==> src/rtl/sensor_request_sequencer.sv <==
// sensor_request_sequencer
// Takes one host request at a time (command + sensor address) and validates it.
// For a good request it drives the sensor address `End` to the demultiplexer,
// lets the select settle, and pulses `sensor_start`. It then waits for the
// reader to finish, fail or time out, and returns a response code plus one
// payload byte. Only one transaction is ever in flight, and nothing is queued.
module sensor_request_sequencer #(
    // Cycles `End` is held before the start strobe; the demux registers its
    // select, so at least 2 are needed.
    parameter int SETTLE_CYCLES  = 4,
    // WAIT cycles without a reader event before a timeout is reported (>= 1).
    parameter int TIMEOUT_CYCLES = 1_000_000
) (
    input  logic        clk,
    input  logic        reset,
    // Host request channel
    input  logic        req_valid,
    output logic        req_ready,
    input  logic [7:0]  req_cmd,
    input  logic [7:0]  req_addr,
    // Sensor side
    output logic [7:0]  End,
    output logic        sensor_start,
    input  logic        sensor_done,
    input  logic        sensor_error,
    input  logic [15:0] sensor_data,
    // Host response channel
    output logic        rsp_valid,
    input  logic        rsp_ready,
    output logic [7:0]  rsp_code,
    output logic [7:0]  rsp_data
);

    // ------------------------------------------------------------------
    // Command and response encodings
    // ------------------------------------------------------------------
    localparam logic [7:0] CMD_STATUS   = 8'h01;
    localparam logic [7:0] CMD_TEMP     = 8'h02;
    localparam logic [7:0] CMD_HUMIDITY = 8'h03;

    localparam logic [7:0] RSP_STATUS_OK = 8'h80;
    localparam logic [7:0] RSP_TEMP_OK   = 8'h81;
    localparam logic [7:0] RSP_HUMID_OK  = 8'h82;
    localparam logic [7:0] RSP_BAD_CMD   = 8'hE0;
    localparam logic [7:0] RSP_BAD_ADDR  = 8'hE1;
    localparam logic [7:0] RSP_SENSOR_ER = 8'hE2;
    localparam logic [7:0] RSP_TIMEOUT   = 8'hE3;

    localparam logic [7:0] ADDR_MIN = 8'd1;
    localparam logic [7:0] ADDR_MAX = 8'd32;

    // Terminal counter values. The counters start at 0 on entry to their
    // state, so the last cycle of a phase sees count == N-1.
    localparam logic [31:0] SETTLE_LAST  = 32'(SETTLE_CYCLES - 1);
    localparam logic [31:0] TIMEOUT_LAST = 32'(TIMEOUT_CYCLES - 1);

    typedef enum logic [2:0] {
        ST_IDLE    = 3'd0,
        ST_CHECK   = 3'd1,
        ST_SELECT  = 3'd2,
        ST_START   = 3'd3,
        ST_WAIT    = 3'd4,
        ST_RESPOND = 3'd5
    } state_t;

    // ------------------------------------------------------------------
    // Registers
    // ------------------------------------------------------------------
    state_t      r_state;
    logic [7:0]  r_cmd;
    logic [7:0]  r_addr;
    logic [7:0]  r_end;
    logic [31:0] r_settle_cnt;
    logic [31:0] r_timeout_cnt;
    logic        r_rsp_valid;
    logic [7:0]  r_rsp_code;
    logic [7:0]  r_rsp_data;

    // ------------------------------------------------------------------
    // Combinational decode
    // ------------------------------------------------------------------
    state_t      w_state_nxt;
    logic        w_accept;
    logic        w_cmd_ok;
    logic        w_addr_ok;
    logic        w_settle_done;
    logic        w_timeout_hit;
    logic        w_load_end;
    logic        w_load_rsp;
    logic        w_rsp_fire;
    logic [7:0]  w_rsp_code_nxt;
    logic [7:0]  w_rsp_data_nxt;

    // While reset is high the state already reads IDLE, so ready is also
    // gated by reset to keep the host from seeing a spurious accept.
    assign req_ready     = (r_state == ST_IDLE) && !reset;
    assign w_accept      = req_valid && req_ready;
    assign w_rsp_fire    = r_rsp_valid && rsp_ready;

    assign w_cmd_ok      = (r_cmd == CMD_STATUS) || (r_cmd == CMD_TEMP) ||
                           (r_cmd == CMD_HUMIDITY);
    assign w_addr_ok     = (r_addr >= ADDR_MIN) && (r_addr <= ADDR_MAX);
    assign w_settle_done = (r_settle_cnt >= SETTLE_LAST);
    assign w_timeout_hit = (r_timeout_cnt >= TIMEOUT_LAST);

    // The strobe is a pure decode of the one-cycle START state, so it cannot
    // be stretched and it drops the instant reset puts the state in IDLE.
    assign sensor_start  = (r_state == ST_START);

    assign End           = r_end;
    assign rsp_valid     = r_rsp_valid;
    assign rsp_code      = r_rsp_code;
    assign rsp_data      = r_rsp_data;

    // State register for the transaction FSM.
    always_ff @(posedge clk or posedge reset) begin
        if (reset) begin
            r_state <= ST_IDLE;
        end else begin
            // NOTE: state is updated with non-blocking assignments so every
            // flop samples the pre-edge values regardless of block order.
            r_state <= w_state_nxt;
        end
    end

    // Next-state logic plus the one-cycle load requests for End and the response.
    always_comb begin
        // NOTE: every output of this block gets a default first; any path
        // that skipped an assignment would otherwise infer a latch.
        w_state_nxt    = r_state;
        w_load_end     = 1'b0;
        w_load_rsp     = 1'b0;
        w_rsp_code_nxt = 8'h00;
        w_rsp_data_nxt = 8'h00;

        unique case (r_state)
            ST_IDLE: begin
                if (w_accept) begin
                    w_state_nxt = ST_CHECK;
                end
            end

            ST_CHECK: begin
                // A bad command is reported even when the address is also bad.
                if (!w_cmd_ok) begin
                    w_load_rsp     = 1'b1;
                    w_rsp_code_nxt = RSP_BAD_CMD;
                    w_state_nxt    = ST_RESPOND;
                end else if (!w_addr_ok) begin
                    w_load_rsp     = 1'b1;
                    w_rsp_code_nxt = RSP_BAD_ADDR;
                    w_state_nxt    = ST_RESPOND;
                end else begin
                    w_load_end  = 1'b1;
                    w_state_nxt = ST_SELECT;
                end
            end

            ST_SELECT: begin
                if (w_settle_done) begin
                    w_state_nxt = ST_START;
                end
            end

            ST_START: begin
                w_state_nxt = ST_WAIT;
            end

            ST_WAIT: begin
                // Error outranks done, and either event outranks a timeout
                // landing on the same cycle.
                if (sensor_error) begin
                    w_load_rsp     = 1'b1;
                    w_rsp_code_nxt = RSP_SENSOR_ER;
                    w_state_nxt    = ST_RESPOND;
                end else if (sensor_done) begin
                    w_load_rsp  = 1'b1;
                    w_state_nxt = ST_RESPOND;
                    case (r_cmd)
                        CMD_TEMP: begin
                            w_rsp_code_nxt = RSP_TEMP_OK;
                            w_rsp_data_nxt = sensor_data[7:0];
                        end
                        CMD_HUMIDITY: begin
                            w_rsp_code_nxt = RSP_HUMID_OK;
                            w_rsp_data_nxt = sensor_data[15:8];
                        end
                        default: begin
                            w_rsp_code_nxt = RSP_STATUS_OK;
                        end
                    endcase
                end else if (w_timeout_hit) begin
                    w_load_rsp     = 1'b1;
                    w_rsp_code_nxt = RSP_TIMEOUT;
                    w_state_nxt    = ST_RESPOND;
                end
            end

            ST_RESPOND: begin
                if (w_rsp_fire) begin
                    w_state_nxt = ST_IDLE;
                end
            end

            default: begin
                w_state_nxt = ST_IDLE;
            end
        endcase
    end

    // Request latch: captured only on the accepting handshake, so req_valid
    // traffic in any other state is simply ignored.
    always_ff @(posedge clk or posedge reset) begin
        if (reset) begin
            r_cmd  <= 8'h00;
            r_addr <= 8'h00;
        end else if (w_accept) begin
            r_cmd  <= req_cmd;
            r_addr <= req_addr;
        end
    end

    // Sensor address: set for a validated request, cleared on the response
    // handshake; error responses leave it at 0x00.
    always_ff @(posedge clk or posedge reset) begin
        if (reset) begin
            r_end <= 8'h00;
        end else if (w_load_end) begin
            r_end <= r_addr;
        end else if ((r_state == ST_RESPOND) && w_rsp_fire) begin
            r_end <= 8'h00;
        end
    end

    // Settle counter: runs only in SELECT, held at 0 elsewhere, saturates.
    always_ff @(posedge clk or posedge reset) begin
        if (reset) begin
            r_settle_cnt <= 32'd0;
        end else if (r_state == ST_SELECT) begin
            if (r_settle_cnt != '1) begin
                r_settle_cnt <= r_settle_cnt + 32'd1;
            end
        end else begin
            r_settle_cnt <= 32'd0;
        end
    end

    // Timeout counter: cleared through START, counts WAIT cycles, saturates.
    always_ff @(posedge clk or posedge reset) begin
        if (reset) begin
            r_timeout_cnt <= 32'd0;
        end else if (r_state == ST_WAIT) begin
            if (r_timeout_cnt != '1) begin
                r_timeout_cnt <= r_timeout_cnt + 32'd1;
            end
        end else begin
            r_timeout_cnt <= 32'd0;
        end
    end

    // Response registers: loaded once per transaction, stable until taken.
    always_ff @(posedge clk or posedge reset) begin
        if (reset) begin
            r_rsp_valid <= 1'b0;
            r_rsp_code  <= 8'h00;
            r_rsp_data  <= 8'h00;
        end else if (w_load_rsp) begin
            r_rsp_valid <= 1'b1;
            r_rsp_code  <= w_rsp_code_nxt;
            r_rsp_data  <= w_rsp_data_nxt;
        end else if (w_rsp_fire) begin
            r_rsp_valid <= 1'b0;
            r_rsp_code  <= 8'h00;
            r_rsp_data  <= 8'h00;
        end
    end

endmodule

==> config.mk <==
export PLATFORM = asap7
export DESIGN_NAME = sensor_request_sequencer
export DESIGN_NICKNAME = d
export VERILOG_FILES = /design/src/rtl/sensor_request_sequencer.sv
export SDC_FILE = /design/constraint.sdc
export NUM_CORES = 1
export LEC_CHECK = 0
export BUFFER_PORTS_ARGS = -buffer_cell BUFx4_ASAP7_75t_R
export CORE_ASPECT_RATIO = 1.25
export CORE_MARGIN = 1.5
export CORE_UTILIZATION = 40
export CORNER = WC
export CTS_BUF_LIST = BUFx8_ASAP7_75t_R BUFx16f_ASAP7_75t_R
export DETAILED_ROUTE_END_ITERATION = 8
export PLACE_DENSITY = 0.58
export SLEW_MARGIN = 20
export SYNTH_ARGS = -nofsm -noshare
export SYNTH_HDL_FRONTEND = slang
export SYNTH_SLANG_ARGS = --single-unit
==> constraint.sdc <==
# times in ps, capacitances in fF
create_clock -name clk -period 2680 [get_ports clk]
set_input_delay 804 -clock clk [delete_from_list [all_inputs] [get_ports clk]]
set_output_delay 804 -clock clk [all_outputs]
set_load 1 [all_outputs]
==> asap7_excerpts/config.mk <==
# From asap7/config.mk (excerpt)
# A value set with ?= is a default, which the design's own settings replace.
export DONT_USE_CELLS          = *x1p*_ASAP7* *xp*_ASAP7*
export DONT_USE_CELLS          += SDF* ICG*
export IO_PLACER_H             ?= M4
export IO_PLACER_V             ?= M5
export PLACE_DENSITY ?= 0.60
export MIN_ROUTING_LAYER       ?= M2
export MIN_CLK_ROUTING_LAYER   ?= M4
export MAX_ROUTING_LAYER       ?= M7
==> asap7_excerpts/tech.lef <==
# From asap7/lef/asap7_tech_1x_201209.lef (excerpt)
LAYER M2
  TYPE ROUTING ;
  DIRECTION HORIZONTAL ;
  WIDTH 0.018 ;
  PITCH 0.045 0.036 ;
END M2
LAYER M3
  TYPE ROUTING ;
  DIRECTION VERTICAL ;
  PITCH 0.036 ;
  WIDTH 0.018 ;
END M3
LAYER M4
  TYPE ROUTING ;
  DIRECTION HORIZONTAL ;
  PITCH 0.048 ;
  WIDTH 0.024 ;
END M4
LAYER M5
  TYPE ROUTING ;
  DIRECTION VERTICAL ;
  PITCH 0.048 ;
  WIDTH 0.024 ;
END M5
LAYER M6
  TYPE ROUTING ;
  DIRECTION HORIZONTAL ;
  PITCH 0.064 ;
  WIDTH 0.032 ;
END M6
LAYER M7
  TYPE ROUTING ;
  DIRECTION VERTICAL ;
  PITCH 0.064 ;
  WIDTH 0.032 ;
  TYPE ROUTING ;
  DIRECTION VERTICAL ;
END M7
# From asap7/lef/asap7sc7p5t_28_R_1x_220121a.lef (excerpt)
SITE asap7sc7p5t
  CLASS CORE ;
  SIZE 0.054 BY 0.270 ;
END asap7sc7p5t
==> asap7_excerpts/setRC.tcl <==
# From asap7/setRC.tcl (excerpt)
# Resistance in kohm and capacitance in fF, per um of wire. Final timing uses extracted values instead.
set_layer_rc -layer M2 -resistance 4.62311E-02 -capacitance 1.84542E-01
set_layer_rc -layer M3 -resistance 3.63251E-02 -capacitance 1.53955E-01
set_layer_rc -layer M4 -resistance 2.03083E-02 -capacitance 1.89434E-01
set_layer_rc -layer M5 -resistance 1.93005E-02 -capacitance 1.71593E-01
set_layer_rc -layer M6 -resistance 1.18619E-02 -capacitance 1.76146E-01
set_layer_rc -layer M7 -resistance 1.25311E-02 -capacitance 1.47030E-01
set_wire_rc -signal -resistance 3.23151E-02 -capacitance 1.73323E-01
set_wire_rc -clock -resistance 5.13971E-02 -capacitance 1.44549E-01
==> asap7_excerpts/cells.lib <==
/* Excerpt of the cell library that the flow read, with its values unchanged. It holds, for a
   selection of cell families, the type with the most total area after synthesis (run 1). It also
   covers part of the worst setup path after layout (run 1). Some of that path's arcs have their
   delay table, with only the index points near the path's slews and loads. Units and nominal
   conditions, the same in each file, are given once. Other cells, attributes and tables are
   omitted. */
/* asap7/lib/NLDM/asap7sc7p5t_INVBUF_RVT_SS_nldm_220122.lib.gz */
library (asap7sc7p5t_INVBUF_RVT_SS_nldm_211120) {
  delay_model : table_lookup;
  capacitive_load_unit (1,ff);
  leakage_power_unit : "1pW";
  time_unit : "1ps";
  voltage_unit : "1V";
  nom_temperature : 100;
  nom_voltage : 0.63;
  operating_conditions (PVT_0P63V_100C) {
    process : 1;
    temperature : 100;
    voltage : 0.63;
  }
  lu_table_template (delay_template_7x7_x1) {
    variable_1 : input_net_transition;
    variable_2 : total_output_net_capacitance;
  }
  cell (BUFx4_ASAP7_75t_R) {
    area : 0.10206;
    pin (Y) {
      direction : output;
      function : "A";
      timing () {
        related_pin : "A";
        timing_sense : positive_unate;
        timing_type : combinational;
        cell_rise (delay_template_7x7_x1) {
          index_1 ("20, 40");
          index_2 ("2.88, 5.76, 11.52");
          values ( \
            "38.878, 44.8562, 55.1494", \
            "46.5593, 52.5005, 62.7893" \
          );
        }
        cell_fall (delay_template_7x7_x1) {
          index_1 ("5, 10, 20");
          index_2 ("2.88, 5.76, 11.52");
          values ( \
            "39.754, 45.3062, 54.242", \
            "41.3493, 46.899, 55.8737", \
            "44.8485, 50.4083, 59.4001" \
          );
        }
      }
    }
    pin (A) {
      direction : input;
      capacitance : 0.511385;
    }
  }
  cell (INVx4_ASAP7_75t_R) {
    area : 0.08748;
    pin (Y) {
      direction : output;
      function : "!A";
      timing () {
        related_pin : "A";
        timing_sense : negative_unate;
        timing_type : combinational;
        cell_rise (delay_template_7x7_x1) {
          index_1 ("10, 20, 40");
          index_2 ("11.52, 23.04");
          values ( \
            "25.1258, 43.6477", \
            "28.7898, 47.4417", \
            "36.3191, 54.8211" \
          );
        }
      }
    }
    pin (A) {
      direction : input;
      capacitance : 2.17094;
    }
  }
}
/* asap7/lib/NLDM/asap7sc7p5t_OA_RVT_SS_nldm_211120.lib.gz */
library (asap7sc7p5t_OA_RVT_SS_nldm_211120) {
  cell (OAI21x1_ASAP7_75t_R) {
    area : 0.11664;
    leakage_power () {
      value : 1909.21;
    }
    pin (Y) {
      direction : output;
      function : "(!A1 * !A2) + (!B)";
    }
    pin (A1) {
      direction : input;
      capacitance : 1.02824;
    }
    pin (A2) {
      direction : input;
      capacitance : 0.874367;
    }
    pin (B) {
      direction : input;
      capacitance : 1.16756;
    }
  }
}
/* asap7/lib/NLDM/asap7sc7p5t_SEQ_RVT_SS_nldm_220123.lib */
library (asap7sc7p5t_SEQ_RVT_SS_nldm_220123) {
  cell (DFFASRHQNx1_ASAP7_75t_R) {
    area : 0.37908;
    leakage_power () {
      value : 4004.39;
    }
    pin (QN) {
      direction : output;
      function : "IQN";
    }
    pin (CLK) {
      direction : input;
      capacitance : 0.433982;
    }
    pin (D) {
      direction : input;
      capacitance : 0.527811;
    }
    pin (RESETN) {
      direction : input;
      capacitance : 0.704025;
    }
    pin (SETN) {
      direction : input;
      capacitance : 1.02641;
    }
    ff (IQN,IQNN) {
      clear : "!SETN";
      clocked_on : "CLK";
      next_state : "!D";
      preset : "!RESETN";
    }
  }
}
/* asap7/lib/NLDM/asap7sc7p5t_SIMPLE_RVT_SS_nldm_211120.lib.gz */
library (asap7sc7p5t_SIMPLE_RVT_SS_nldm_211120) {
  lu_table_template (delay_template_7x7_x1) {
    variable_1 : input_net_transition;
    variable_2 : total_output_net_capacitance;
  }
  cell (AND3x1_ASAP7_75t_R) {
    area : 0.08748;
    pin (Y) {
      direction : output;
      function : "(A * B * C)";
      timing () {
        related_pin : "B";
        timing_sense : positive_unate;
        timing_type : combinational;
        cell_rise (delay_template_7x7_x1) {
          index_1 ("40, 80, 160");
          index_2 ("0.72, 1.44");
          values ( \
            "42.0792, 47.922", \
            "49.7232, 55.8127", \
            "61.1258, 67.4347" \
          );
        }
      }
    }
    pin (A) {
      direction : input;
      capacitance : 0.548668;
    }
    pin (B) {
      direction : input;
      capacitance : 0.511133;
    }
    pin (C) {
      direction : input;
      capacitance : 0.510343;
    }
  }
  cell (NAND2x1_ASAP7_75t_R) {
    area : 0.08748;
    leakage_power () {
      value : 1019.9;
    }
    pin (Y) {
      direction : output;
      function : "(!A) + (!B)";
    }
    pin (A) {
      direction : input;
      capacitance : 0.924899;
    }
    pin (B) {
      direction : input;
      capacitance : 0.924444;
    }
  }
}
Yosys cells after proc, flatten, opt, wreduce, memory -nomap -nowiden
Index checks and enable logic that the tools add are counted.
{"block": "op_classes", "add_sub_neg": 2, "order_cmp": 4, "n_eq_ne": 16, "mux": 40, "n_reduce_logical": 12}
{"op": "$mux W32", "count": 4}
{"op": "$mux W8", "count": 13}
{"op": "$add A32 B1 Y32 const B", "count": 2}
{"op": "$ne A32 B32 Y1 const B", "count": 2}
{"op": "$ge A32 B2 Y1 const B", "count": 1}
{"op": "$ge A32 B20 Y1 const B", "count": 1}
{"op": "$pmux W8 S2", "count": 2}
{"op": "$mux W3", "count": 8}
{"op": "$pmux W3 S6", "count": 1}
{"op": "$eq A8 B2 Y1 const B", "count": 2}
{"op": "$mux W1", "count": 10}
{"op": "$eq A8 B1 Y1 const B", "count": 1}
{"op": "$ge A8 B1 Y1 const B", "count": 1}
{"op": "$le A8 B6 Y1 const B", "count": 1}
{"op": "$eq A3 B2 Y1 const B", "count": 2}
{"op": "$eq A3 B3 Y1 const B", "count": 2}
{"op": "$ne A2 B2 Y1 const B", "count": 3}
{"op": "$logic_and A1 B1 Y1", "count": 5}
{"op": "$ne A2 B1 Y1 const B", "count": 2}
{"op": "$ne A4 B4 Y1 const B", "count": 1}
{"op": "$pmux W2 S2", "count": 1}
{"op": "$reduce_and A4 Y1", "count": 1}
{"op": "$reduce_bool A2 Y1", "count": 2}
{"op": "$eq A3 B1 Y1 const B", "count": 1}
{"op": "other kinds (4)", "count": 5}
{"block": "totals", "reg_bits": 108, "wordCells": 83}

Logic depth before layout (Yosys ltp)
Gate-level depths: netlist (run 1).
{"block": "depth", "word_depth": 6, "depth_mapped": 9}

Worst setup path before layout (run 1)
Ideal clock, no wire load.
{"block": "synth_path", "kind": "input port to output port", "start": "input port reset", "end": "output port req_ready", "t_arrival_ps": 1418.7, "t_required_ps": 1876.0, "path_slack_ps": 457.3, "stages": 2, "cell_sequence": "INVx1 -> AND3x1"}
{"block": "synth_between", "elab_chain_cells": 2}
{"element": "start: declaration", "line_no": "15", "source": "input logic reset,"}
{"element": "$logic_not A1 Y1 (no source line)"}
{"element": "$logic_and A1 B1 Y1", "line_no": "96", "source": "assign req_ready = (r_state == ST_IDLE) && !reset;"}
{"element": "end: declaration", "line_no": "18", "source": "output logic req_ready,"}
No other way between the ends.

Worst setup path in the final report (run 1)
Ends and elaborated chain as after synthesis.

Use of the excerpt's cells after synthesis (run 1)
{"cell_type": "DFFASRHQNx1", "count": 101, "total_area_um2": 38.287}
{"cell_type": "NAND2x1", "count": 43, "total_area_um2": 3.762}
{"cell_type": "OAI21x1", "count": 31, "total_area_um2": 3.616}
{"cell_type": "AND3x1", "count": 34, "total_area_um2": 2.974}
{"cell_type": "types not in the excerpt (32)", "count": 330, "total_area_um2": 31.537}
{"cell_type": "total", "count": 539, "total_area_um2": 80.175}

Slew, load and delay along the final worst setup path (run 1)
With extracted wires. A load is pins plus wire; the timer also models wire resistance, so a delay can differ from the table's value at that load.
{"block": "layout_launch", "kind": "input port to output port", "input_arrival_ps": 804.0}
{"cell_type": "BUFx4", "arc": "A->Y", "edges": "fall->fall", "input_wire_delay_ps": 0.1, "input_transition_ps": 0.2, "fanout": 2, "load_cap_fF": 2.91, "arc_delay_ps": 38.3, "t_out_ps": 842.3}
{"cell_type": "INVx4", "arc": "A->Y", "edges": "fall->rise", "input_wire_delay_ps": 0.1, "input_transition_ps": 20.3, "fanout": 16, "load_cap_fF": 15.34, "arc_delay_ps": 34.0, "t_out_ps": 876.4}
{"cell_type": "AND3x1", "arc": "B->Y", "edges": "rise->rise", "input_wire_delay_ps": 0.3, "input_transition_ps": 61.9, "fanout": 1, "load_cap_fF": 0.56, "arc_delay_ps": 44.9, "t_out_ps": 921.6}
{"cell_type": "BUFx4", "arc": "A->Y", "edges": "rise->rise", "input_wire_delay_ps": 0.0, "input_transition_ps": 21.1, "fanout": 1, "load_cap_fF": 1.20, "arc_delay_ps": 35.8, "t_out_ps": 957.5}
{"block": "layout_path_end", "t_arrival_ps": 957.6, "t_required_ps": 1876.0, "path_slack_ps": 918.4}

==> summary.md, run 1 <==
| Metric | Value |
|---|---|
| Share of cells above drive strength 1 | `25.9%` |
| GP Congestion | `approximately 0.54` |
| Most frequent cell after synthesis | `DFFASRHQNx1` |
| Cell area after synthesis | `approximately 80 um2` |
| Final Cycle Share | `approximately 66%` |
| WP data required | `~1900 ps` |
| Post-Layout Cell Count | `between 800 and 900` |
| Power, Total | `roughly 0.086 mW` |
| Crit-path max FO | `16` |
| Post-DP Area | `around 92 um2` |
| Vias in the first global route | `roughly 5200` |
| Final hold vios | `0` |
| Antenna-violating nets left | `0` |
| Part of the power in combinational logic | `33.6%` |
| Final nets | `between 700 and 800` |
| Post-CTS Resized | `0` |
| Slew HR | `roughly a third` |
| Most frequent cells after synthesis | `DFFASRHQNx1, NAND2x1, INVx1` |
| Hold_buf cts | `0` |
| Filler cell count | `1033` |
| Switching power total | `approximately 0.031 mW` |
| CP bufs+invs | `3` |
| Slew Viols, Final | `0` |
| Port-buffer cells | `between 50 and 60` |
| Starting Density | `between 40 and 50%` |
| Yosys cell types | `36` |
| Slowest cell on crit path | `AND3x1` |
| Unrepaired setup endpoints after global routing | `no` |
| Routed vias | `5488` |
| Crit path largest cell delay | `between 40 and 50 ps` |
| PwrDens | `909 nW/um2` |
| Most frequent CP cell | `BUFx4` |
| Half-perimeter wire length after placement | `1180 um` |
| Startpoint Class | `primary input` |
| Floorplan Core Area | `between 150 and 200 um2` |
| Root Driver | `BUFx8` |
| # setup viols final | `0` |
| Router iterations before antenna repair | `4` |
| Setup TNS | `0 ps` |
| Worst setup EP type | `output port` |
| Seq pwr share | `roughly 40%` |
| Layout Utilization | `47.7%` |
| Largest cells by area after synthesis | `DFFASRHQNx1, NAND2x1, OAI21x1` |
| Post-DR vias/cell | `between 6 and 7` |
| Yosys warnings | `1` |
| CTS Buffer Depth | `2` |
| Yosys reg bits | `about 100` |
| Mapped Cells | `approximately 540` |
| Per-instance average area after synthesis | `about 0.15 um2` |
| WL per Instance | `slightly below 2 um` |
| Largest net degree at the start of global routing | `just over 70` |
| Status | `complete, no violations` |
| P_int | `about 0.053 mW` |
| Area growth, synth to finish | `17.7%` |
| Ys flop type | `DFFASRHQNx1` |
| Setup bufs post-CTS | `0` |
| Final Skew | `6.24 ps` |
| Min-delay worst type | `flop to flop` |
| Overall routed net length | `1570 um` |
| CTS clk-pin slew, worst paths | `~28 ps` |
| Ys async rst share | `between 90% and 100%` |
| Pre-CTS setup slack | `about 820 ps` |
| Die ar. | `slightly below 300 um2` |
| Total track usage | `roughly 6.5%` |
| Residual DRC count | `0` |
| Io pins | `65` |
| Clock share of power | `26.4%` |
| Sw Share | `between 30% and 40%` |
| Crit path max-delay family | `buffers and inverters` |
| Yosys top cell by area | `DFFASRHQNx1` |
| Setup ws final | `918 ps` |
| Grt ovf | `0` |
| H-tree Lvls | `3` |
| Placed cells | `roughly 780` |
| Latest clock arrival within the worst-skew pair | `~80 ps` |
| Worst VDD drop | `0.413 mV` |
| First-pass GRT wire length | `2530 um` |
| Actual slew at the worst max-slew pin | `between 200 and 250 ps` |
| WS Path Type | `primary input to output port` |
| R2R Setup Slk | `just over 2000 ps` |
| Die width | `approximately 16 um` |
| Worst hold slack | `between 80 and 90 ps` |
| Die height | `18.8 um` |
| Achievable frequency | `568 MHz` |
| CTS Buf Count | `9` |
| Worst path cell trace | `BUFx4, INVx4, AND3x1, BUFx4` |
| Lkg Pwr | `around 1000 nW` |
| Max cap viols | `0` |
| Ant. Diodes | `0` |
| CTS tree | `done` |
| Clock net sink count | `approximately 100` |
| Synth top area share | `47.8%` |
| Row cnt | `58` |
| Initial DRC Count | `138` |
| CP arrival | `around 960 ps` |
| Minimum clock period after layout | `around 1800 ps` |
| Final Instance Area | `94.4 um2` |
| Seq/Total Area, Yosys | `around 48%` |
area by class of cell:
cell class / instances / area, um2 / area share [%]
Clock inverter: 6 / 0.467 / 0.494
Tap cell: 116 / 3.38 / 3.58
Timing Repair Buffer: 65 / 6.95 / 7.37
Multi-Input combinational cell: 359 / 37.2 / 39.4
Tie cell: 106 / 4.64 / 4.91
Clock buffer: 10 / 1.75 / 1.85
Inverter: 39 / 1.75 / 1.85
Sequential cell: 101 / 38.3 / 40.6
layout by cell type, fill, tap and decap left out, drive strengths merged, types with 2 or more instances in the layout:
| cell type | n |
|---|---|
| OR2 | 18 |
| DFFASRHQN | 101 |
| AND4 | 13 |
| OAI21 | 31 |
| AOI21 | 16 |
| AND2 | 28 |
| OA211 | 13 |
| INV | 45 |
| TIELO | 5 |
| AND3 | 34 |
| NAND2 | 44 |
| TIEHI | 101 |
| NOR2 | 13 |
| OR3 | 38 |
| OA21 | 19 |
| NOR3 | 2 |
| OAI22 | 15 |
| OR5 | 3 |
| AO21 | 18 |
| OR4 | 24 |
| XOR2 | 14 |
| AND5 | 7 |
| BUF | 75 |
per-layer routing:
layer	global-route usage, %	up-vias	wire length [um]
M7	0	-	0
M6	0	0	0
M5	2.75	0	72
M4	1.41	73	76
M3	14.5	243	865
M2	12.9	3116	558
M1	-	2056	-
flip-flops by register name, summed over array words and instances (netlist names):
register and count:
r_cmd 8, r_addr 8, rsp_data 8, rsp_code 4, End 6, r_state 3
r_timeout_cnt 32, r_settle_cnt 32
power groups by stage:
| stage | clock network (mW) | logic (mW) | registers, mW |
|---|---|---|---|
| floorplan | 0 | 0.0252 | 0.0330 |
| global placement | 0 | 0.0283 | 0.0349 |
| detailed placement | 0 | 0.0286 | 0.0349 |
| CTS | 0.0232 | 0.0287 | 0.0343 |
| global route | 0.0242 | 0.0302 | 0.0347 |
| finish | 0.0227 | 0.0288 | 0.0343 |
logic make-up (layout without fill, tap and decap cells):
family,count (synthesis),after routing,share of synthesized area [%]
simple gates,225,225,26.2
compound gates,119,119,17.2
flops,101,101,47.8
buf+inv,77,120,5.76
xor+xnor,15,15,3.00
other cells,2,106,0.109
final timing paths:
kind	start	cells after the start	end
max in group asynchronous	reset	3	r_timeout_cnt[10]$_DFFE_PP0P_
min	rsp_data[7]$_DFFE_PP0P_	1	rsp_data[7]$_DFFE_PP0P_
max reg2reg	r_state[1]$_DFFE_PP0P_	7	r_timeout_cnt[19]$_DFFE_PP0P_
max	reset	4	req_ready
min reg2reg	rsp_data[7]$_DFFE_PP0P_	1	rsp_data[7]$_DFFE_PP0P_
min in group asynchronous	reset	2	End[0]$_DFFE_PP0P_
No activity file was read; power rests on OpenSTA's default activity.
==> run 2, diff against run 1 <==
ABC_AREA = 1   (was not set)
PLACE_DENSITY = 0.6   (was 0.58)
clock period = 1470 ps   (was 2680 ps; I/O delays follow)
==> run 2 against run 1 <==
Compared with the run above:
- synthesized cell count rose by 16%
- final cell count is 13% higher
- die area is 7.6% higher
- largest power group unchanged
- synthesized area up 9.3%
- total power is 89% higher
- sequential power rose by 91%
- cell area is 9.4% higher
- combinational power is 91% higher
- critical path depth unchanged
- clock power up 82%
- critical endpoint unchanged
==> summary.md, run 2 <==
| Metric | Value |
|---|---|
| Slowest cell on crit path | `INVx4` |
| Crit-path max FO | `46 (+30)` |
| Status | `complete, no violations` |
| Most frequent cells in the layout | `DFFASRHQNx1, TIEHIx1, INVx1` |
| Largest net degree at the start of global routing | `58 (-19%)` |
| Setup TNS | `0 ps (unchanged)` |
| Routed vias | `5753 (+4.8%)` |
| H-tree Lvls | `3 (unchanged)` |
| Cell area after synthesis | `87.6 um2 (+9.3%)` |
| CTS tree | `done` |
| Setup ws final | `373 ps (-545 ps)` |
| Die height | `19.5 um (+3.8%)` |
| Ys async rst share | `100% (unchanged)` |
| CTS Buffer Depth | `2 (unchanged)` |
| GP Congestion | `0.556 (+3.5%)` |
| WL per Instance | `1.81 um (-7.7%)` |
| Crit path launch | `reset` |
| Crit path largest cell delay | `65 ps (+20 ps)` |
| Share of cells above drive strength 1 | `22.9% (-3.0 points)` |
| Vias in the first global route | `5584 (+6.9%)` |
| CP bufs+invs | `3 (unchanged)` |
| Biggest regs | `r_settle_cnt: 32 flops, r_timeout_cnt: 32 flops` |
| Starting Density | `41.0% (+0.53 points)` |
| Minimum clock period after layout | `about 1100 ps` |
| Actual slew at the worst max-slew pin | `207 ps (-3.65 ps)` |
| Yosys warnings | `1 (unchanged)` |
| Achievable frequency | `approximately 900 MHz` |
| Clock net sink count | `101 (unchanged)` |
| Half-perimeter wire length after placement | `1240 um (+5.4%)` |
| First-pass GRT wire length | `2680 um (+6.2%)` |
| Worst path cell trace | `BUFx4, INVx4, AND2x2, BUFx4` |
| Ys flop type | `DFFASRHQNx1` |
| Die width | `16.2 um (+3.7%)` |
| Final nets | `823 (+14%)` |
| Latest clock arrival within the worst-skew pair | `80 ps (about the same)` |
| Post-Layout Cell Count | `910 (+13%)` |
| Unrepaired setup endpoints after global routing | `no` |
| Hold_buf cts | `0 (unchanged)` |
| Per-instance average area after synthesis | `0.140 um2 (-5.8%)` |
| Most frequent cells after synthesis | `DFFASRHQNx1, INVx1, NAND2x1` |
| Largest cells by area after synthesis | `DFFASRHQNx1, NAND2x1, AO21x1` |
| Post-DR vias/cell | `6.32 (-7.6%)` |
| Critical path depth in cells | `4 (unchanged)` |
| Startpoint Class | `primary input` |
| Port-buffer cells | `59 (unchanged)` |
| WS Path Type | `primary input to output port` |
| Floorplan Core Area | `213 um2 (+7.9%)` |
| WP data required | `1029 ps (-847 ps)` |
| Synth top area share | `43.7% (-4.1 points)` |
| CTS Buf Count | `9 (unchanged)` |
| Die ar. | `317 um2 (+7.6%)` |
| Final hold vios | `0 (unchanged)` |
| Post-DP Area | `101 um2 (+9.9%)` |
| RR Startpoint | `r_state[2]$_DFFE_PP0P_` |
| Io pins | `65 (unchanged)` |
| Ant. Diodes | `0 (unchanged)` |
| Post-CTS Resized | `0 (unchanged)` |
| Layout Utilization | `48.4% (+0.67 points)` |
| Seq/Total Area, Yosys | `43.7% (-4.1 points)` |
| Yosys reg bits | `101 (unchanged)` |
| Antenna-violating nets left | `0 (unchanged)` |
| Crit path capture | `req_ready` |
| Final Instance Area | `103 um2 (+9.4%)` |
| Total track usage | `6.41% (-0.12 points)` |
| Lkg Pwr | `1090 nW (+9.1%)` |
| Setup bufs post-CTS | `0 (unchanged)` |
| Final Skew | `5.69 ps (-0.549 ps)` |
| Yosys cell types | `32 (-11%)` |
| R2R Path End | `r_settle_cnt[30]$_DFFE_PP0P_` |
| Root Driver | `BUFx8` |
| Most frequent cell after synthesis | `DFFASRHQNx1` |
| Max cap viols | `0 (unchanged)` |
| Row cnt | `60 (+3.4%)` |
| Slew HR | `35.2% (+1.1 points)` |
| Mapped Cells | `625 (+16%)` |
| PwrDens | `1570 nW/um2 (+72%)` |
| Crit path max-delay family | `buffers and inverters` |
| Filler cell count | `1178 (+14%)` |
| Min-delay worst type | `flop to flop` |
| Slew Viols, Final | `0 (unchanged)` |
| Area growth, synth to finish | `17.9% (about the same)` |
| Overall routed net length | `1650 um (+4.7%)` |
| Router iterations before antenna repair | `3 (-1)` |
| Worst setup EP type | `output port` |
| Residual DRC count | `0 (unchanged)` |
| Final Cycle Share | `roughly 75%` |
| R2R Setup Slk | `848 ps (-1194 ps)` |
| # setup viols final | `0 (unchanged)` |
| CP arrival | `656 ps (-302 ps)` |
| Placed cells | `892 (+14%)` |
| CTS clk-pin slew, worst paths | `29 ps (about the same)` |
| Initial DRC Count | `84 (-39%)` |
| Worst Reg-to-Reg Cells | `9 (+2)` |
| Yosys top cell by area | `DFFASRHQNx1` |
| Most frequent CP cell | `BUFx4` |
| Worst VDD drop | `0.605 mV (+46%)` |
| Pre-CTS setup slack | `372 ps (-446 ps)` |
| Grt ovf | `0 (unchanged)` |
## run 2: worst min-delay path by stage
stage / from / end / cells past startpoint
2_1_floorplan: rsp_code[6]$_DFFE_PP0P_ / rsp_code[6]$_DFFE_PP0P_ / 1
3_3_place_gp: rsp_code[6]$_DFFE_PP0P_ / rsp_code[6]$_DFFE_PP0P_ / 1
3_5_place_dp: rsp_code[6]$_DFFE_PP0P_ / rsp_code[6]$_DFFE_PP0P_ / 1
4_1_cts: rsp_code[6]$_DFFE_PP0P_ / rsp_code[6]$_DFFE_PP0P_ / 1
5_1_grt: rsp_code[6]$_DFFE_PP0P_ / rsp_code[6]$_DFFE_PP0P_ / 1
6_report: rsp_code[6]$_DFFE_PP0P_ / rsp_code[6]$_DFFE_PP0P_ / 1
## run 2: power breakdown
part / leakage, nW / switching [mW] / total (mW) / internal [mW]
clock network: 39.4 / 0.0230 / 0.0413 / 0.0183
logic: 847 / 0.0283 / 0.0551 / 0.0259
registers: 200 / 0.00960 / 0.0656 / 0.0558
## run 2: stage by stage
stage | power [mW] | hold slack, ps
after floorplan | 0.109 | 79.1
after global placement | 0.121 | 82.0
after detailed placement | 0.122 | 82.5
final | 0.162 | 81.0
after global routing | 0.169 | 83.8
after CTS | 0.164 | 82.1
## run 2: cell type report
| type | instances | area, um2 | area share (%) |
|---|---|---|---|
| tie | 106 | 4.64 | 4.49 |
| clock buffer | 9 | 1.57 | 1.52 |
| tap | 120 | 3.50 | 3.39 |
| inverter | 88 | 4.01 | 3.88 |
| sequential | 101 | 38.3 | 37.1 |
| multi-input combinational | 414 | 43.8 | 42.4 |
| timing repair buffer | 65 | 6.65 | 6.44 |
| clock inverter | 7 | 0.816 | 0.791 |
## run 2: per-layer routing
metal  vias up  share of wire, %  wire, um  GRT usage, %
M7           -                 0         0             0
M6           0                 0         0             0
M5           0               2.7        44          1.71
M4          51               5.7        94          1.79
M3         228                53       877          13.6
M2        3236                38       629          14.0
M1        2238                 -         -             -
## run 2: kinds of logic (layout without fill, tap and decap cells)
| logic type | Yosys count | after routing | synth area share (%) |
|---|---|---|---|
| AO/OA/AOI/OAI | 142 | 142 | 17.2 |
| XOR/XNOR | 28 | 28 | 5.13 |
| buffers and inverters | 108 | 169 | 6.22 |
| flip-flops | 101 | 101 | 43.7 |
| other | 2 | 106 | 0.0999 |
| AND/OR/NAND/NOR | 244 | 244 | 27.6 |
==> run 3, diff against run 2 <==
clock period = 960 ps   (was 1470 ps; I/O delays follow)
==> run 3 against run 2 <==
Compared with the run above:
- count of clock-buffer cells in the layout increased by 1
- largest power group unchanged
- register-to-register slack got worse by 470 ps
- combinational power up 53%
- clock skew fell by 0.39 ps
- global-route usage is essentially flat
- critical endpoint unchanged
==> summary.md, run 3 (synthesized netlist as in run 2, its figures left out) <==
| Metric | Value |
|---|---|
| Status | `complete, no violations` |
| WS Path Type | `primary input to output port` |
| Total track usage | `6.45% (+0.046 points)` |
| Starting Density | `41.0% (unchanged)` |
| Die ar. | `317 um2 (unchanged)` |
| R2R Setup Slk | `376 ps (-472 ps)` |
| CP arrival | `482 ps (-174 ps)` |
| Worst VDD drop | `1.06 mV (+76%)` |
| Port-buffer cells | `59 (unchanged)` |
| CTS Buffer Depth | `2 (unchanged)` |
| Die height | `19.5 um (unchanged)` |
| Startpoint Class | `primary input` |
| Post-DP Area | `101 um2 (unchanged)` |
| Final nets | `823 (unchanged)` |
| Pre-CTS setup slack | `184 ps (-188 ps)` |
| Slew HR | `40.1% (+4.9 points)` |
| Residual DRC count | `0 (unchanged)` |
| Part of the power in combinational logic | `34.2% (+0.2 points)` |
| Hold_buf cts | `0 (unchanged)` |
| Router iterations before antenna repair | `4 (+1)` |
| Clock net sink count | `101 (unchanged)` |
| Vias in the first global route | `5598 (+0.25%)` |
| PwrDens | `2390 nW/um2 (+52%)` |
| CTS Buf Count | `9 (unchanged)` |
| Filler cell count | `1109 (-5.9%)` |
| CTS clk-pin slew, worst paths | `25 ps (-3 ps)` |
| Routed vias | `5806 (+0.92%)` |
| Final Cycle Share | `80.2%` |
| Switching power total | `0.0907 mW (+49%)` |
| Worst hold slack | `81.5 ps (+0.474 ps)` |
| Setup ws final | `190 ps (-183 ps)` |
| Slew Viols, Final | `0 (unchanged)` |
| Post-DR vias/cell | `6.39 (+1.0%)` |
| WL per Instance | `1.82 um (+0.60%)` |
| H-tree Lvls | `3 (unchanged)` |
| M4 WL | `92 um (-2.1%)` |
| Half-perimeter wire length after placement | `1260 um (+1.2%)` |
| WP data required | `672 ps (-357 ps)` |
| Minimum clock period after layout | `between 700 and 800 ps` |
| Max cap viols | `0 (unchanged)` |
| Post-CTS Resized | `0 (unchanged)` |
| Crit-path max FO | `37 (-20%)` |
| Achievable frequency | `~1300 MHz` |
| Final Skew | `5.30 ps (-0.390 ps)` |
| Grt ovf | `0 (unchanged)` |
| M2 WL | `645 um (+2.5%)` |
| Power, Total | `0.246 mW (+52%)` |
| Most frequent cells in the layout | `DFFASRHQNx1, TIEHIx1, INVx1` |
| Die width | `16.2 um (unchanged)` |
| Seq pwr share | `40.8% (+0.3 points)` |
| Worst setup EP type | `output port` |
| Overall routed net length | `1660 um (+0.49%)` |
| Latest clock arrival within the worst-skew pair | `79 ps (about the same)` |
| Clock share of power | `25.0% (-0.5 points)` |
| Row cnt | `60 (unchanged)` |
| P_int | `0.154 mW (+54%)` |
| Unrepaired setup endpoints after global routing | `no` |
| Floorplan Core Area | `213 um2 (unchanged)` |
| Min-delay worst type | `flop to flop` |
| Setup TNS | `0 ps (unchanged)` |
| GP Congestion | `0.551 (-0.95%)` |
| Antenna-violating nets left | `0 (unchanged)` |
| Initial DRC Count | `111 (+32%)` |
| Area growth, synth to finish | `17.5%` |
| Share of cells above drive strength 1 | `22.8% (-0.098 points)` |
| Final Instance Area | `103 um2 (-0.30%)` |
| Actual slew at the worst max-slew pin | `192 ps (-15.7 ps)` |
| Sw Share | `36.9% (-0.73 points)` |
| M3 WL | `865 um (-1.4%)` |
| Biggest regs | `r_settle_cnt: 32 flops, r_timeout_cnt: 32 flops` |
| Root Driver | `BUFx8` |
| Io pins | `65 (unchanged)` |
| Largest net degree at the start of global routing | `67 (+16%)` |
| Setup bufs post-CTS | `0 (unchanged)` |
| Ant. Diodes | `0 (unchanged)` |
| First-pass GRT wire length | `2710 um (+0.93%)` |
| Final hold vios | `0 (unchanged)` |
| Lkg Pwr | `1080 nW (-0.16%)` |
| # setup viols final | `0 (unchanged)` |
| CTS tree | `done` |
[run 3: power by group through the flow]
stage	logic [mW]	clock network, mW	registers, mW
after floorplan	0.0672	0	0.0988
after global placement	0.0837	0	0.102
after detailed placement	0.0849	0	0.102
after CTS	0.0852	0.0629	0.101
after global routing	0.0891	0.0661	0.101
final	0.0842	0.0614	0.100
[run 3: layout make-up]
cell class / instances / area [um2] / share of cell area [%]
tie: 106 / 4.64 / 4.50
sequential: 101 / 38.3 / 37.2
inverter: 88 / 4.01 / 3.89
clock inverter: 5 / 0.335 / 0.326
timing repair buffer: 65 / 6.65 / 6.46
multi-input combinational: 414 / 43.8 / 42.5
clock buffer: 10 / 1.75 / 1.70
tap: 120 / 3.50 / 3.40
[run 3: critical path, stage by stage]
cell and delay (ps):
BUFx4 37, INVx4 57, AND2x2 56, BUFx4 39
[run 3: path summary, 6_finish.rpt]
kind                                    startpoint                       endpoint  cells after the start
max reg2reg                 r_state[1]$_DFFE_PP0P_  r_timeout_cnt[18]$_DFFE_PP0P_                      8
min in group asynchronous                    reset  r_timeout_cnt[28]$_DFFE_PP0P_                      2
min reg2reg                rsp_data[0]$_DFFE_PP0P_        rsp_data[0]$_DFFE_PP0P_                      1
max in group asynchronous                    reset   r_settle_cnt[14]$_DFFE_PP0P_                      3
max                                          reset                      req_ready                      4
min                        rsp_data[0]$_DFFE_PP0P_        rsp_data[0]$_DFFE_PP0P_                      1
[run 3: metal layers]
metal / GRT usage (%) / vias to the layer above / part of all wire (%)
M5: 2.17 / 0 / 3.1
M4: 1.30 / 50 / 5.6
M7: 0 / - / 0
M6: 0 / 0 / 0
M2: 14.0 / 3289 / 39
M1: - / 2237 / -
M3: 13.8 / 230 / 52
[run 3: per-stage QoR]
step,util (%),std cells
floorplan,-,729
global placement,47.1,892
detailed placement,47.1,892
CTS,48.1,907
global route,48.2,909
finish,48.2,909
